===== src/rtl/hazard_scoreboard_unit.sv =====
// hazard_scoreboard_unit: RAW hazard detector beside the ID stage.
// Tracks DEPTH in-flight producers in a shift buffer (slot 0 = EX, slot DEPTH-1 = oldest).
// It compares the ID source registers against that buffer. From the result it drives
// stall, the remaining stall count and the per-operand bypass selects.
// Optional feature macro: FORWARDING_EN. When it is defined, only a load-use hazard
// stalls; every other hazard is resolved by bypass. When it is undefined, every RAW
// hazard stalls and the bypass selects are tied to 0.
module hazard_scoreboard_unit #(
  parameter int unsigned REGISTERWIDTH = 5,
  parameter int unsigned DEPTH         = 3,
  parameter int unsigned CNTWIDTH      = 16,
  localparam int unsigned SW           = $clog2(DEPTH + 1)
) (
  input  logic                     clk,
  input  logic                     reset,
  input  logic                     id_valid,
  input  logic [REGISTERWIDTH-1:0] id_rs1,
  input  logic                     id_rs1_used,
  input  logic [REGISTERWIDTH-1:0] id_rs2,
  input  logic                     id_rs2_used,
  input  logic                     id_wr_en,
  input  logic [REGISTERWIDTH-1:0] id_rd,
  input  logic                     id_is_load,
  input  logic                     flush,
  output logic                     stall,
  output logic [SW-1:0]            stall_cycles,
  output logic [SW-1:0]            fwd_sel_rs1,
  output logic [SW-1:0]            fwd_sel_rs2,
  output logic [CNTWIDTH-1:0]      stall_count
);

  logic [DEPTH-1:0]         valid_q, valid_d;
  logic [DEPTH-1:0]         wr_en_q, wr_en_d;
  logic [REGISTERWIDTH-1:0] rd_q [DEPTH];
  logic [REGISTERWIDTH-1:0] rd_d [DEPTH];
`ifdef FORWARDING_EN
  logic [DEPTH-1:0]         is_load_q, is_load_d;
`else
  logic                     unused_is_load;
`endif
  logic [CNTWIDTH-1:0]      stall_count_q, stall_count_d;

  logic [DEPTH-1:0] live_c;
  logic             rs1_hit_c, rs2_hit_c;
  logic [SW-1:0]    rs1_k_c, rs2_k_c;

  // Youngest live producer matching each operand (r0 is never a hazard)
  always_comb begin
    live_c    = '0;
    rs1_hit_c = 1'b0;
    rs2_hit_c = 1'b0;
    rs1_k_c   = '0;
    rs2_k_c   = '0;
    for (int k = int'(DEPTH) - 1; k >= 0; k--) begin
      live_c[k] = valid_q[k] && wr_en_q[k] && (rd_q[k] != '0);
      if (id_valid && id_rs1_used && live_c[k] && (rd_q[k] == id_rs1)) begin
        rs1_hit_c = 1'b1;
        rs1_k_c   = SW'(k);
      end
      if (id_valid && id_rs2_used && live_c[k] && (rd_q[k] == id_rs2)) begin
        rs2_hit_c = 1'b1;
        rs2_k_c   = SW'(k);
      end
    end
  end

`ifdef FORWARDING_EN
  // Stall only when a load sits in slot 0; otherwise bypass from the youngest match
  always_comb begin
    stall        = 1'b0;
    stall_cycles = '0;
    fwd_sel_rs1  = '0;
    fwd_sel_rs2  = '0;
    if ((rs1_hit_c && (rs1_k_c == '0) && is_load_q[0]) ||
        (rs2_hit_c && (rs2_k_c == '0) && is_load_q[0])) begin
      stall        = 1'b1;
      stall_cycles = SW'(1);
    end else begin
      if (rs1_hit_c) fwd_sel_rs1 = rs1_k_c + SW'(1);
      if (rs2_hit_c) fwd_sel_rs2 = rs2_k_c + SW'(1);
    end
  end
`else
  logic [SW-1:0] kmin_c;

  // Stall on any match until the youngest matching producer leaves the buffer
  always_comb begin
    stall        = 1'b0;
    stall_cycles = '0;
    fwd_sel_rs1  = '0;
    fwd_sel_rs2  = '0;
    kmin_c       = '0;
    if (rs1_hit_c && rs2_hit_c) kmin_c = (rs1_k_c < rs2_k_c) ? rs1_k_c : rs2_k_c;
    else if (rs1_hit_c)         kmin_c = rs1_k_c;
    else                        kmin_c = rs2_k_c;
    if (rs1_hit_c || rs2_hit_c) begin
      stall        = 1'b1;
      stall_cycles = SW'(DEPTH) - kmin_c;
    end
  end

  // The load flag only matters when bypassing is built in
  assign unused_is_load = id_is_load;
`endif

  // Shift the buffer each cycle; slot 0 takes the issuing instruction or a bubble
  always_comb begin
    valid_d    = '0;
    wr_en_d    = '0;
    for (int k = 0; k < int'(DEPTH); k++) rd_d[k] = '0;
`ifdef FORWARDING_EN
    is_load_d    = '0;
    is_load_d[0] = id_is_load;
`endif
    valid_d[0] = id_valid && !stall && !flush;
    wr_en_d[0] = id_wr_en;
    rd_d[0]    = id_rd;
    for (int k = 1; k < int'(DEPTH); k++) begin
      valid_d[k] = valid_q[k-1] && !flush;
      wr_en_d[k] = wr_en_q[k-1];
      rd_d[k]    = rd_q[k-1];
`ifdef FORWARDING_EN
      is_load_d[k] = is_load_q[k-1];
`endif
    end
    stall_count_d = stall_count_q;
    if (stall && !(&stall_count_q)) stall_count_d = stall_count_q + CNTWIDTH'(1);
  end

  // State registers with synchronous reset
  always_ff @(posedge clk) begin
    if (reset) begin
      valid_q       <= '0;
      wr_en_q       <= '0;
      for (int k = 0; k < int'(DEPTH); k++) rd_q[k] <= '0;
`ifdef FORWARDING_EN
      is_load_q     <= '0;
`endif
      stall_count_q <= '0;
    end else begin
      valid_q       <= valid_d;
      wr_en_q       <= wr_en_d;
      for (int k = 0; k < int'(DEPTH); k++) rd_q[k] <= rd_d[k];
`ifdef FORWARDING_EN
      is_load_q     <= is_load_d;
`endif
      stall_count_q <= stall_count_d;
    end
  end

  assign stall_count = stall_count_q;

endmodule

===== config.mk =====
export PLATFORM = ihp-sg13g2
export DESIGN_NAME = hazard_scoreboard_unit
export DESIGN_NICKNAME = d
export VERILOG_FILES = /design/src/rtl/hazard_scoreboard_unit.sv
export SDC_FILE = /design/constraint.sdc
export NUM_CORES = 1
export LEC_CHECK = 0
export BUFFER_PORTS_ARGS = -buffer_cell sg13g2_buf_2
export CAP_MARGIN = 20
export CORE_ASPECT_RATIO = 0.8
export CORE_MARGIN = 20
export CORE_UTILIZATION = 53
export CTS_CLUSTER_DIAMETER = 40
export DETAILED_ROUTE_END_ITERATION = 12
export PLACE_DENSITY = 0.83
export SYNTH_ARGS = -nofsm -noshare
export SYNTH_HDL_FRONTEND = slang
export SYNTH_SLANG_ARGS = --single-unit

===== constraint.sdc =====
create_clock -name clk -period 1.5 [get_ports clk]
set_clock_uncertainty 0.05 [all_clocks]
set_input_delay 0.075 -clock clk [delete_from_list [all_inputs] [get_ports clk]]
set_output_delay 0.075 -clock clk [all_outputs]
set_load 0.01 [all_outputs]

---- Yosys cells after proc, flatten, opt, wreduce, memory -nomap -nowiden ----
Memories as Yosys holds them, arrays and structs flattened.
Index checks and enable logic that the tools add are counted.
word-level totals
  flip-flop bits (word level) ............. 22
  memory bits (writable) .................. 15
  input port bits ......................... 23
  output and inout port bits .............. 23
  logic and storage cells ................. 73
  memories ................................ 1
operators by class
  $add $sub $neg .......................... 2
  $lt $le $gt $ge ......................... 1
  equal/unequal tests ..................... 6
  multiplexer cells ....................... 23
  bitwise logic cells ..................... 3
  reduce and logical (&&, ||, !) cells .... 34
memories
  memory  words  bits a word  read ports  clocked after memory_dff  write ports  line  text
  rd_q    3      5            3           0                         3            34    logic [REGISTERWIDTH-1:0] rd_q [DEPTH];
operators with widths
  cell                     number
  $eq A5 B5 Y1             6
  $logic_and A1 B1 Y1      26
  $mux W2                  10
  $add A16 B1 Y16 const B  1
  $reduce_and A16 Y1       1
  $mux W5                  3
  $reduce_bool A5 Y1       3
  $mux W1                  10
  $logic_not A1 Y1         3
  $or A1 B1 Y1             3
  $lt A2 B2 Y1             1
  $sub A2 B2 Y2 const A    1
  $logic_or A1 B1 Y1       1

---- Longest topological paths before layout ----
Gate-level depths: netlist of the first run.
An unclocked memory read counts as a cell.
  word-level depth ........................ 13
  depth in mapped cells ................... 9
  gate-level depth less buffers ........... 8

---- Least setup slack after synthesis of the first run ----
No wires, ideal clock.
  path type ............................... register -> register
  start point ............................. register stall_count_q[0], in the netlist stall_count[0]
  end point ............................... register stall_count_q[11], in the netlist stall_count[11]
  data arrival time ....................... 1.257 ns
  path slack .............................. 0.071 ns
  cell stages (with the launch flop) ...... 8
  path buffers ............................ 1
  period minus slack after synthesis ...... 1.429 ns
  path through ............................ dfrbpq_1 -> and4_1 -> and3_1 -> and4_1 -> buf_8 -> nand3b_1 -> nor3_1 -> mux2_1
on the way
  word-level cells in the longest chain between the ends .. 3
RTL lines
  item                                                                     line  text
  from (decl)                                                              41    logic [CNTWIDTH-1:0] stall_count_q, stall_count_d;
  from (signal assigned)                                                   147   stall_count_q <= stall_count_d;
  parallel branches: the longest is 3 deep, another holds $add A16 B1 Y16  n/a
Parallel ways; which one is timed is not known.
A chain may end at the register's enable or synchronous reset.

---- Worst setup path after layout of the first run ----
  start point ............................. register stall_count_q[3], in the netlist stall_count[3]
  end point ............................... register stall_count_q[3], in the netlist stall_count[3]
The elaborated chain is that of the path after synthesis.

==> impl_metrics.tcl, run 1 <==
set metrics [dict create \
    drv_fanout 0 \
    cpMostUsedCell "and4_1" \
    finalNetCount 345 \
    max_stage_delay_ps 220 \
    end_kind "flop" \
    worstHoldEndpoint "valid_q[2]$_SDFF_PP0_" \
    hold_path.class "primary input to flop" \
    finalCritPeriodShare_pct 94.8 \
    overflow 0 \
    syn2layout_area_growth_pct 27.8 \
    die_x_um 134 \
    worstPathArrival_ps 1480 \
    critPathTopFamily "simple AND/OR/NAND/NOR gates" \
    cts_max_level 3 \
    p_sw_share_pct 15.7 \
    synthFlopType "dfrbpq_1" \
    fin_area_um2 4740 \
    post-route-worst-setup-slack_ps 78.1 \
    core-area_um2 6690 \
    outcome "finished clean" \
    netlist_area_um2 3710 \
    viasPerCell 5.11 \
    postRouteAntennaNets 0 \
    clock_path_buffers 2 \
    cp.buffers_inverters 1 \
    maxSlewHeadroom_pct 93.6 \
    grt.total_usage_pct 6.46 \
    drt_iter0_drc 75 \
    min_delay_path_depth 3 \
    synth.distinct_cells 30 \
    synth.avg_cell_area_um2 17.3 \
    drc 0 \
    routed_wl_um 6850 \
    place_area_um2 4370 \
    clk_pin_slew_worst_paths_ps 40 \
    setup.worst_path.class "flop to flop" \
    drv_slew 0 \
    seq_area_frac_synth_pct 48.8 \
    cp-start-kind "flop" \
    cts.sinks 37 \
    via_count 1652 \
    setup_viol 0 \
    ir_worst_vdd_mv 3.30 \
    cts_buffers 9 \
    root_buffer "buf_4" \
    synth_seq_cells 37 \
    synth_top_area_share_pct 48.8 \
    hold_viol_final 0 \
    antenna_cells 0 \
    grt_pass1_vias 1671 \
    maxCapViolations 0 \
    synth.most_common_cell "dfrbpq_1" \
    hold_start "flush" \
    pin_count 46 \
    rows 19 \
    synthTopCellsByCount "dfrbpq_1, nor2b_1, xnor2_1" \
    postSynthCellCount 215 \
    drive_above_1_share_pct 22.9 \
    start_util_pct 55.5 \
    synth.area.top_cells "dfrbpq_1, xnor2_1, nor2b_1" \
    drt_pass1_iterations 4 \
    io_buffers 40 \
    multi_input_area_um2 1710 \
    timing.rr.start "stall_count[3]$_SDFFE_PP0P_" \
    clk_latency_ps 230 \
    dieHeight_um 115 \
    dpl.hpwl_um 5270 \
    power_switching_mw 0.307 \
    place_congestion 0.501 \
    synth_top_area_cell "dfrbpq_1" \
    crit_path_cell_trace "and4_1 > and3_1 > and4_1 > nand3_1 > buf_4 > nand4_1 > or3_1 > a21oi_1" \
    worstMarginPinSlew_ps 161 \
    cts_tree "done" \
    wl_per_cell_um 21.2 \
    power_frac_seq_pct 70.1 \
    clock.fmax_mhz 703 \
    critPathMaxFanout 8 \
    comb_power_share_pct 6.5 \
    pre_cts_slack_ps -8.47 \
    p_int_mw 1.65 \
    tapCellCount 0 \
    p_leak_nw 147 \
    clkPwrFrac_pct 23.4 \
    final-seq-area_um2 1840 \
    fill_cells 323 \
    required_ps 1560 \
    powerDensity_nw_per_um2 412 \
    r2r_slack_ps 80 \
    dieArea_um2 15300 \
    slowest_stage "dfrbpq_1" \
    yosys_warnings 2 \
    power_mw 1.96 \
    rr_endpoint "stall_count[3]$_SDFFE_PP0P_" \
    grt_max_degree 9 \
    grt_pass1_wl_um 10700 \
    reg2reg_depth 8 \
    antenna_found_initial 0 \
    period_minus_slack_ps 1420 \
]
==> metrics by stage <==
step                      util (%)  cells  hold slack [ps]  TNS [ps]
after floorplan                  -    254              115         0
after global placement        65.3    301              178         0
after detailed placement      65.3    301              179     -10.7
after CTS                     69.4    320             17.2         0
after global routing          70.9    323             16.9      -105
final                         70.9    323             12.6         0
==> power by group through the flow <==
stage	registers [mW]	clock network, mW	logic (mW)
6_report	1.37	0.458	0.128
4_1_cts	1.36	0.464	0.123
3_3_place_gp	1.38	0	0.108
2_1_floorplan	1.38	0	0.0730
3_5_place_dp	1.38	0	0.111
5_1_grt	1.37	0.504	0.141
==> logic make-up after synthesis <==
kind of cell,share of synthesized area (%)
AO/OA/AOI/OAI,4.30
XOR/XNOR,11.7
buffers and inverters,5.33
flip-flops,48.8
multiplexers,4.40
other,0.391
AND/OR/NAND/NOR,25.0
==> worst reg2reg max path, stage by stage, from the launching register on <==
cell	delay (ps)
dfrbpq_1	220
and4_1	170
and3_1	160
and4_1	190
nand3_1	150
buf_4	130
nand4_1	80
or3_1	90
a21oi_1	60
==> area by class of cell <==
class	instances	share of cell area [%]
Sequential cell	37	38.7
Inverter	11	1.38
Clock buffer	9	2.75
Timing Repair Buffer	70	14.5
Clock inverter	3	0.344
Multi-Input combinational cell	152	36.1
Tie cell	41	6.27
==> per-layer routing <==
metal / GRT usage (%) / wire length, µm / up-vias
Metal2: 18.2 / 4010 / 689
Metal4: 0 / 163 / 0
Metal5: 0 / 0 / -
Metal3: 9.03 / 2680 / 40
Metal1: - / - / 923
==> state kept, by name, summed over array words and instances, names as in the netlist <==
signal / flops
rd_q: 15
stall_count: 16
valid_q: 3
wr_en_q: 3
==> worst max path at each step <==
stage,cells after the start,slack [ps],endpoint,start
after floorplan,7,70,stall_count[11]$_SDFFE_PP0P_,stall_count[0]$_SDFFE_PP0P_
after global placement,8,40,stall_count[13]$_SDFFE_PP0P_,rd_q[0][4]$_SDFF_PP0_
after detailed placement,9,-8,stall_count[8]$_SDFFE_PP0P_,rd_q[0][11]$_SDFF_PP0_
after CTS,8,3,stall_count[3]$_SDFFE_PP0P_,stall_count[3]$_SDFFE_PP0P_
after global routing,8,-20,stall_count[3]$_SDFFE_PP0P_,stall_count[3]$_SDFFE_PP0P_
final,8,80,stall_count[3]$_SDFFE_PP0P_,stall_count[3]$_SDFFE_PP0P_
==> placed cells by master, fill, tap and decap left out, types with 2 or more instances in the layout <==
cell type,Yosys,final
mux2_1,9,9
nor3_2,0,2
and4_1,4,4
tiehi,1,37
dfrbpq_2,0,13
dlygate4sd3_1,0,7
nor2_1,14,14
buf_1,9,17
nand2_1,10,10
nor3_1,10,8
and2_1,4,4
nor2b_1,26,26
nor4_1,3,2
nand3b_1,3,3
and3_1,6,6
xor2_1,6,6
nand4_1,9,9
a21oi_1,7,7
buf_4,1,12
inv_1,10,13
buf_2,1,42
o21ai_1,9,9
tielo,1,4
xnor2_1,24,24
nor4_2,1,2
dfrbpq_1,37,24
nand3_1,3,3
==> what timing repair did <==
action | in CTS | in global routing
hold buffers | 7 | 0
setup buffers | 0 | 3
hold endpoints to repair | 7 | 0
pin swaps | 1 | 9
endpoints found under the setup margin | 3 | 15
gates resized for setup | 2 | 22
Power figures use the tool's default switching activity.
==> run 2, diff against run 1 <==
--- a/config.mk
+++ b/config.mk
@@ -13,6 +13,7 @@
 export CTS_CLUSTER_DIAMETER = 40
 export DETAILED_ROUTE_END_ITERATION = 12
 export PLACE_DENSITY = 0.83
+export REMOVE_ABC_BUFFERS = 1
 export SYNTH_ARGS = -nofsm -noshare
 export SYNTH_HDL_FRONTEND = slang
 export SYNTH_SLANG_ARGS = --single-unit
==> run 2 against run 1 <==
  * Combinational power up 5%
  * Clock-buffer cell count unchanged
  * Largest power group unchanged
  * Total power down 0.47%
  * First-iteration DRC count up 5.3%
  * Setup slack worse by 40 ps
  * Critical endpoint is now stall_count[13]$_SDFFE_PP0P_
  * Critical path depth unchanged
==> impl_metrics.tcl, run 2 (synthesized netlist as in run 1, its figures left out) <==
set metrics [dict create \
    outcome "finished clean" \
    maxCapViolations 0 \
    grt_pass1_vias 1763 \
    dieHeight_um 115 \
    hold_start "flush" \
    clk_latency_ps 220 \
    setup_viol 0 \
    period_minus_slack_ps 1460 \
    clock_path_buffers 2 \
    setup-tns-final_ps 0 \
    tapCellCount 0 \
    maxSlewHeadroom_pct 93.0 \
    clock.fmax_mhz 684 \
    drv_slew 0 \
    drv_fanout 0 \
    postRouteAntennaNets 0 \
    hold_viol_final 0 \
    core-area_um2 6690 \
    cts_max_level 3 \
    fin_area_um2 4780 \
    finalCritPeriodShare_pct 97.5 \
    drive_above_1_share_pct 22.6 \
    root_buffer "buf_4" \
    wl_per_cell_um 20.9 \
    viasPerCell 5.16 \
    syn2layout_area_growth_pct 28.8 \
    hold_path.class "primary input to flop" \
    final_cell_mix "buf_2, tiehi, nor2b_1" \
    final_common_cell "buf_2" \
    clk_pin_slew_worst_paths_ps 40 \
    die_x_um 134 \
    required_ps 1550 \
    pin_count 46 \
    cts.sinks 37 \
    worstMarginPinSlew_ps 176 \
    via_count 1691 \
    grt.total_usage_pct 6.40 \
    startpoint "rd_q[0][5]$_SDFF_PP0_" \
    p_leak_nw 145 \
    io_buffers 40 \
    fin_hold_ws_ps 18.5 \
    final-seq-area_um2 1830 \
    place_area_um2 4390 \
    largest_reg_flops 16 \
    dpl.hpwl_um 5300 \
    fill_cells 319 \
    overflow 0 \
    dieArea_um2 15300 \
    critPathMaxFanout 7 \
    pre_cts_slack_ps 9.66 \
    worstPathArrival_ps 1510 \
    rows 19 \
    grt_max_degree 9 \
    drc 0 \
    routed_wl_um 6840 \
    antenna_cells 0 \
    post-route-worst-setup-slack_ps 37.9 \
    powerDensity_nw_per_um2 407 \
    drt_pass1_iterations 4 \
    drt_iter0_drc 79 \
    place_congestion 0.489 \
    multi_input_area_um2 1710 \
    ir_worst_vdd_mv 2.84 \
    antenna_found_initial 0 \
    finalNetCount 350 \
    timing.rr.start "rd_q[0][5]$_SDFF_PP0_" \
    cp-start-kind "flop" \
    cts_buffers 9 \
    start_util_pct 55.5 \
    grt_pass1_wl_um 10700 \
    cts_tree "done" \
    setup.worst_path.class "flop to flop" \
    end_kind "flop" \
]
run 2: cell count changes in the layout (fill, tap and decap cells not counted), sizes merged:
cell,change
dlygate4sd3,+3
buf,+2
run 2: layer usage:
layer / global-route usage (%) / vias to the layer above / wire [µm]
Metal5: 0 / - / 0
Metal4: 0 / 0 / 62
Metal3: 9.56 / 18 / 2810
Metal2: 17.2 / 740 / 3970
Metal1: - / 933 / -
run 2: power breakdown:
group          internal [mW]  total (mW)  switching [mW]
combinational         0.0694       0.134          0.0642
sequential              1.36        1.37          0.0120
clock                  0.225       0.443           0.218
total                   1.65        1.95           0.294
run 2: worst paths after layout:
kind	endpoint	slack (ps)	cells after the start
hold reg to reg	wr_en_q[1]$_SDFF_PP0_	220	1
hold / removal	valid_q[1]$_SDFF_PP0_	20	3
setup / recovery	stall_count[13]$_SDFFE_PP0P_	40	8
setup reg to reg	stall_count[13]$_SDFFE_PP0P_	40	8
run 2: final cells by class:
cell class	count	area share, %
Sequential cell	37	38.4
Multi-Input combinational cell	152	35.7
Timing Repair Buffer	75	15.3
Tie cell	41	6.22
Clock buffer	9	2.73
Inverter	11	1.29
Clock inverter	3	0.342
run 2: through the flow:
stage / util, % / std cells / power, mW
floorplan: - / 241 / 1.44
global placement: 65.6 / 302 / 1.49
detailed placement: 65.6 / 302 / 1.49
CTS: 70.3 / 324 / 1.95
global route: 71.5 / 328 / 2.01
finish: 71.5 / 328 / 1.95
run 2: worst max-delay path, cell delays in order, from the launching register on:
cell and delay [ps]:
dfrbpq_2 220, xnor2_1 100, nand4_1 140, nor3_1 130
o21ai_1 120, and3_2 140, buf_4 100, nor4_2 150
mux2_1 190
run 2: what timing repair did:
| action | CTS | global route |
|---|---|---|
| setup buffers | 0 | 4 |
| hold buffers | 10 | 0 |
| setup endpoints to repair | 1 | 17 |
| hold endpoints to repair | 10 | 0 |
| pin swaps | 1 | 10 |
| resized for setup | 0 | 16 |
==> run 3, diff against run 2 <==
--- a/config.mk
+++ b/config.mk
@@ -7,12 +7,14 @@
 export LEC_CHECK = 0
 export BUFFER_PORTS_ARGS = -buffer_cell sg13g2_buf_2
 export CAP_MARGIN = 20
+export CELL_PAD_IN_SITES_DETAIL_PLACEMENT = 0
+export CELL_PAD_IN_SITES_GLOBAL_PLACEMENT = 1
 export CORE_ASPECT_RATIO = 0.8
 export CORE_MARGIN = 20
-export CORE_UTILIZATION = 53
+export CORE_UTILIZATION = 44
 export CTS_CLUSTER_DIAMETER = 40
 export DETAILED_ROUTE_END_ITERATION = 12
-export PLACE_DENSITY = 0.83
+export PLACE_DENSITY = 0.85
 export REMOVE_ABC_BUFFERS = 1
 export SYNTH_ARGS = -nofsm -noshare
 export SYNTH_HDL_FRONTEND = slang
==> run 3 against run 2 <==
  * Design area grew 0.61%
  * Non-clock buffer count grew 4
  * Core utilization shrank 12 points
  * Sequential power is essentially flat
  * Critical endpoint unchanged
==> impl_metrics.tcl, run 3 (synthesized netlist as in run 1, its figures left out) <==
set metrics [dict create \
    outcome "finished clean" \
    rows 21 \
    postRouteAntennaNets 0 \
    antenna_cells 0 \
    dieHeight_um 122 \
    end_kind "flop" \
    comb_power_share_pct 6.8 \
    syn2layout_area_growth_pct 29.6 \
    p_leak_nw 228 \
    worstPathArrival_ps 1500 \
    dieArea_um2 17400 \
    instances_no_fill 332 \
    final_cell_mix "buf_2, tiehi, dfrbpq_1" \
    cts.sinks 37 \
    routed_wl_um 6750 \
    worstMarginPinSlew_ps 176 \
    overflow 0 \
    clk_pin_slew_worst_paths_ps 40 \
    antenna_found_initial 0 \
    cts_buffers 9 \
    route.metal3.wl_um 3030 \
    multi_input_area_um2 1730 \
    finalCritPeriodShare_pct 96.2 \
    clock.fmax_mhz 693 \
    period_minus_slack_ps 1440 \
    drive_above_1_share_pct 21.1 \
    tapCellCount 0 \
    power_frac_seq_pct 70.3 \
    p_sw_share_pct 15.2 \
    power_switching_mw 0.296 \
    cts_max_level 3 \
    clkPwrFrac_pct 22.9 \
    io_buffers 40 \
    setup_viol 0 \
    drv_slew 0 \
    finalNetCount 354 \
    place_inst 304 \
    r2r_slack_ps 60 \
    wl_per_cell_um 20.3 \
    drt_iter0_drc 73 \
    setup.worst_path.class "flop to flop" \
    clock_path_buffers 2 \
    die_x_um 143 \
    via_count 1676 \
    fill_cells 451 \
    final-seq-area_um2 1830 \
    hold_viol_final 0 \
    largest_reg_flops 16 \
    maxCapViolations 0 \
    metal2_length_um 3620 \
    ir_worst_vdd_mv 9.01 \
    grt.total_usage_pct 5.60 \
    clk_latency_ps 220 \
    grt_max_degree 9 \
    drt_pass1_iterations 4 \
    metal4WireLength_um 91 \
    cts_tree "done" \
    required_ps 1560 \
    pin_count 46 \
    hold_path.class "primary input to flop" \
    powerDensity_nw_per_um2 405 \
    final_common_cell "buf_2" \
    maxSlewHeadroom_pct 93.0 \
    critPathMaxFanout 4 \
    core-area_um2 8120 \
    viasPerCell 5.05 \
    setup-tns-final_ps 0 \
    drv_fanout 0 \
    start_util_pct 45.7 \
    grt_pass1_vias 1729 \
    root_buffer "buf_4" \
    drc 0 \
    p_int_mw 1.65 \
    cp-start-kind "flop" \
    dpl.hpwl_um 5410 \
    grt_pass1_wl_um 10600 \
    place_congestion 0.487 \
]
[run 3: cell type report]
cell class / count / area share (%)
flip-flops and latches: 37 / 37.9
multi-input cells: 152 / 35.9
repair buffers: 79 / 15.6
tie cells: 41 / 6.19
clock buffers: 9 / 2.72
inverters: 11 / 1.28
clock inverters: 3 / 0.339
[run 3: metal layers]
metal	GRT usage, %	vias up	share of wire, %
Metal5	0	-	0
Metal3	9.34	20	45
Metal1	-	941	-
Metal4	0	0	1.3
Metal2	13.6	715	54
[run 3: repair_timing]
action	4_1_cts	5_1_grt
setup endpoints to repair	0	17
setup buffers	0	7
gates resized for setup	0	18
hold buffers	9	0
hold endpoints to repair	7	0
[run 3: path summary, 6_finish.rpt]
kind | start | end | cells after the start
max reg2reg | rd_q[0][12]$_SDFF_PP0_ | stall_count[13]$_SDFFE_PP0P_ | 8
min reg2reg | valid_q[0]$_SDFF_PP0_ | valid_q[1]$_SDFF_PP0_ | 1
min | flush | valid_q[1]$_SDFF_PP0_ | 3
max | rd_q[0][12]$_SDFF_PP0_ | stall_count[13]$_SDFFE_PP0P_ | 8
[run 3: per-stage QoR]
stage	instance area (µm²)	hold WS, ps	utilization [%]	power [mW]	worst slack (ps)
3_3_place_gp	4390	177	54.1	1.49	37.0
5_1_grt	4810	14.6	59.3	2.01	-25.0
2_1_floorplan	3860	77.7	-	1.44	38.2
4_1_cts	4680	7.75	57.7	1.95	1.31
3_5_place_dp	4390	179	54.1	1.49	12.9
6_report	4810	11.3	59.3	1.95	56.4
[run 3: power groups by stage]
| stage | Combinational (mW) | Sequential (mW) | Clock, mW |
|---|---|---|---|
| 3_5_place_dp | 0.114 | 1.38 | 0 |
| 5_1_grt | 0.148 | 1.37 | 0.495 |
| 6_report | 0.132 | 1.37 | 0.446 |
| 4_1_cts | 0.129 | 1.36 | 0.460 |
| 2_1_floorplan | 0.0623 | 1.38 | 0 |
| 3_3_place_gp | 0.112 | 1.38 | 0 |
[run 3: worst max-delay path, cell delays in order (launching register included)]
cell	delay [ps]
dfrbpq_1	220
xnor2_1	120
nand4_1	170
nor3_2	100
o21ai_1	90
and3_2	130
buf_2	110
nor4_2	160
mux2_1	180
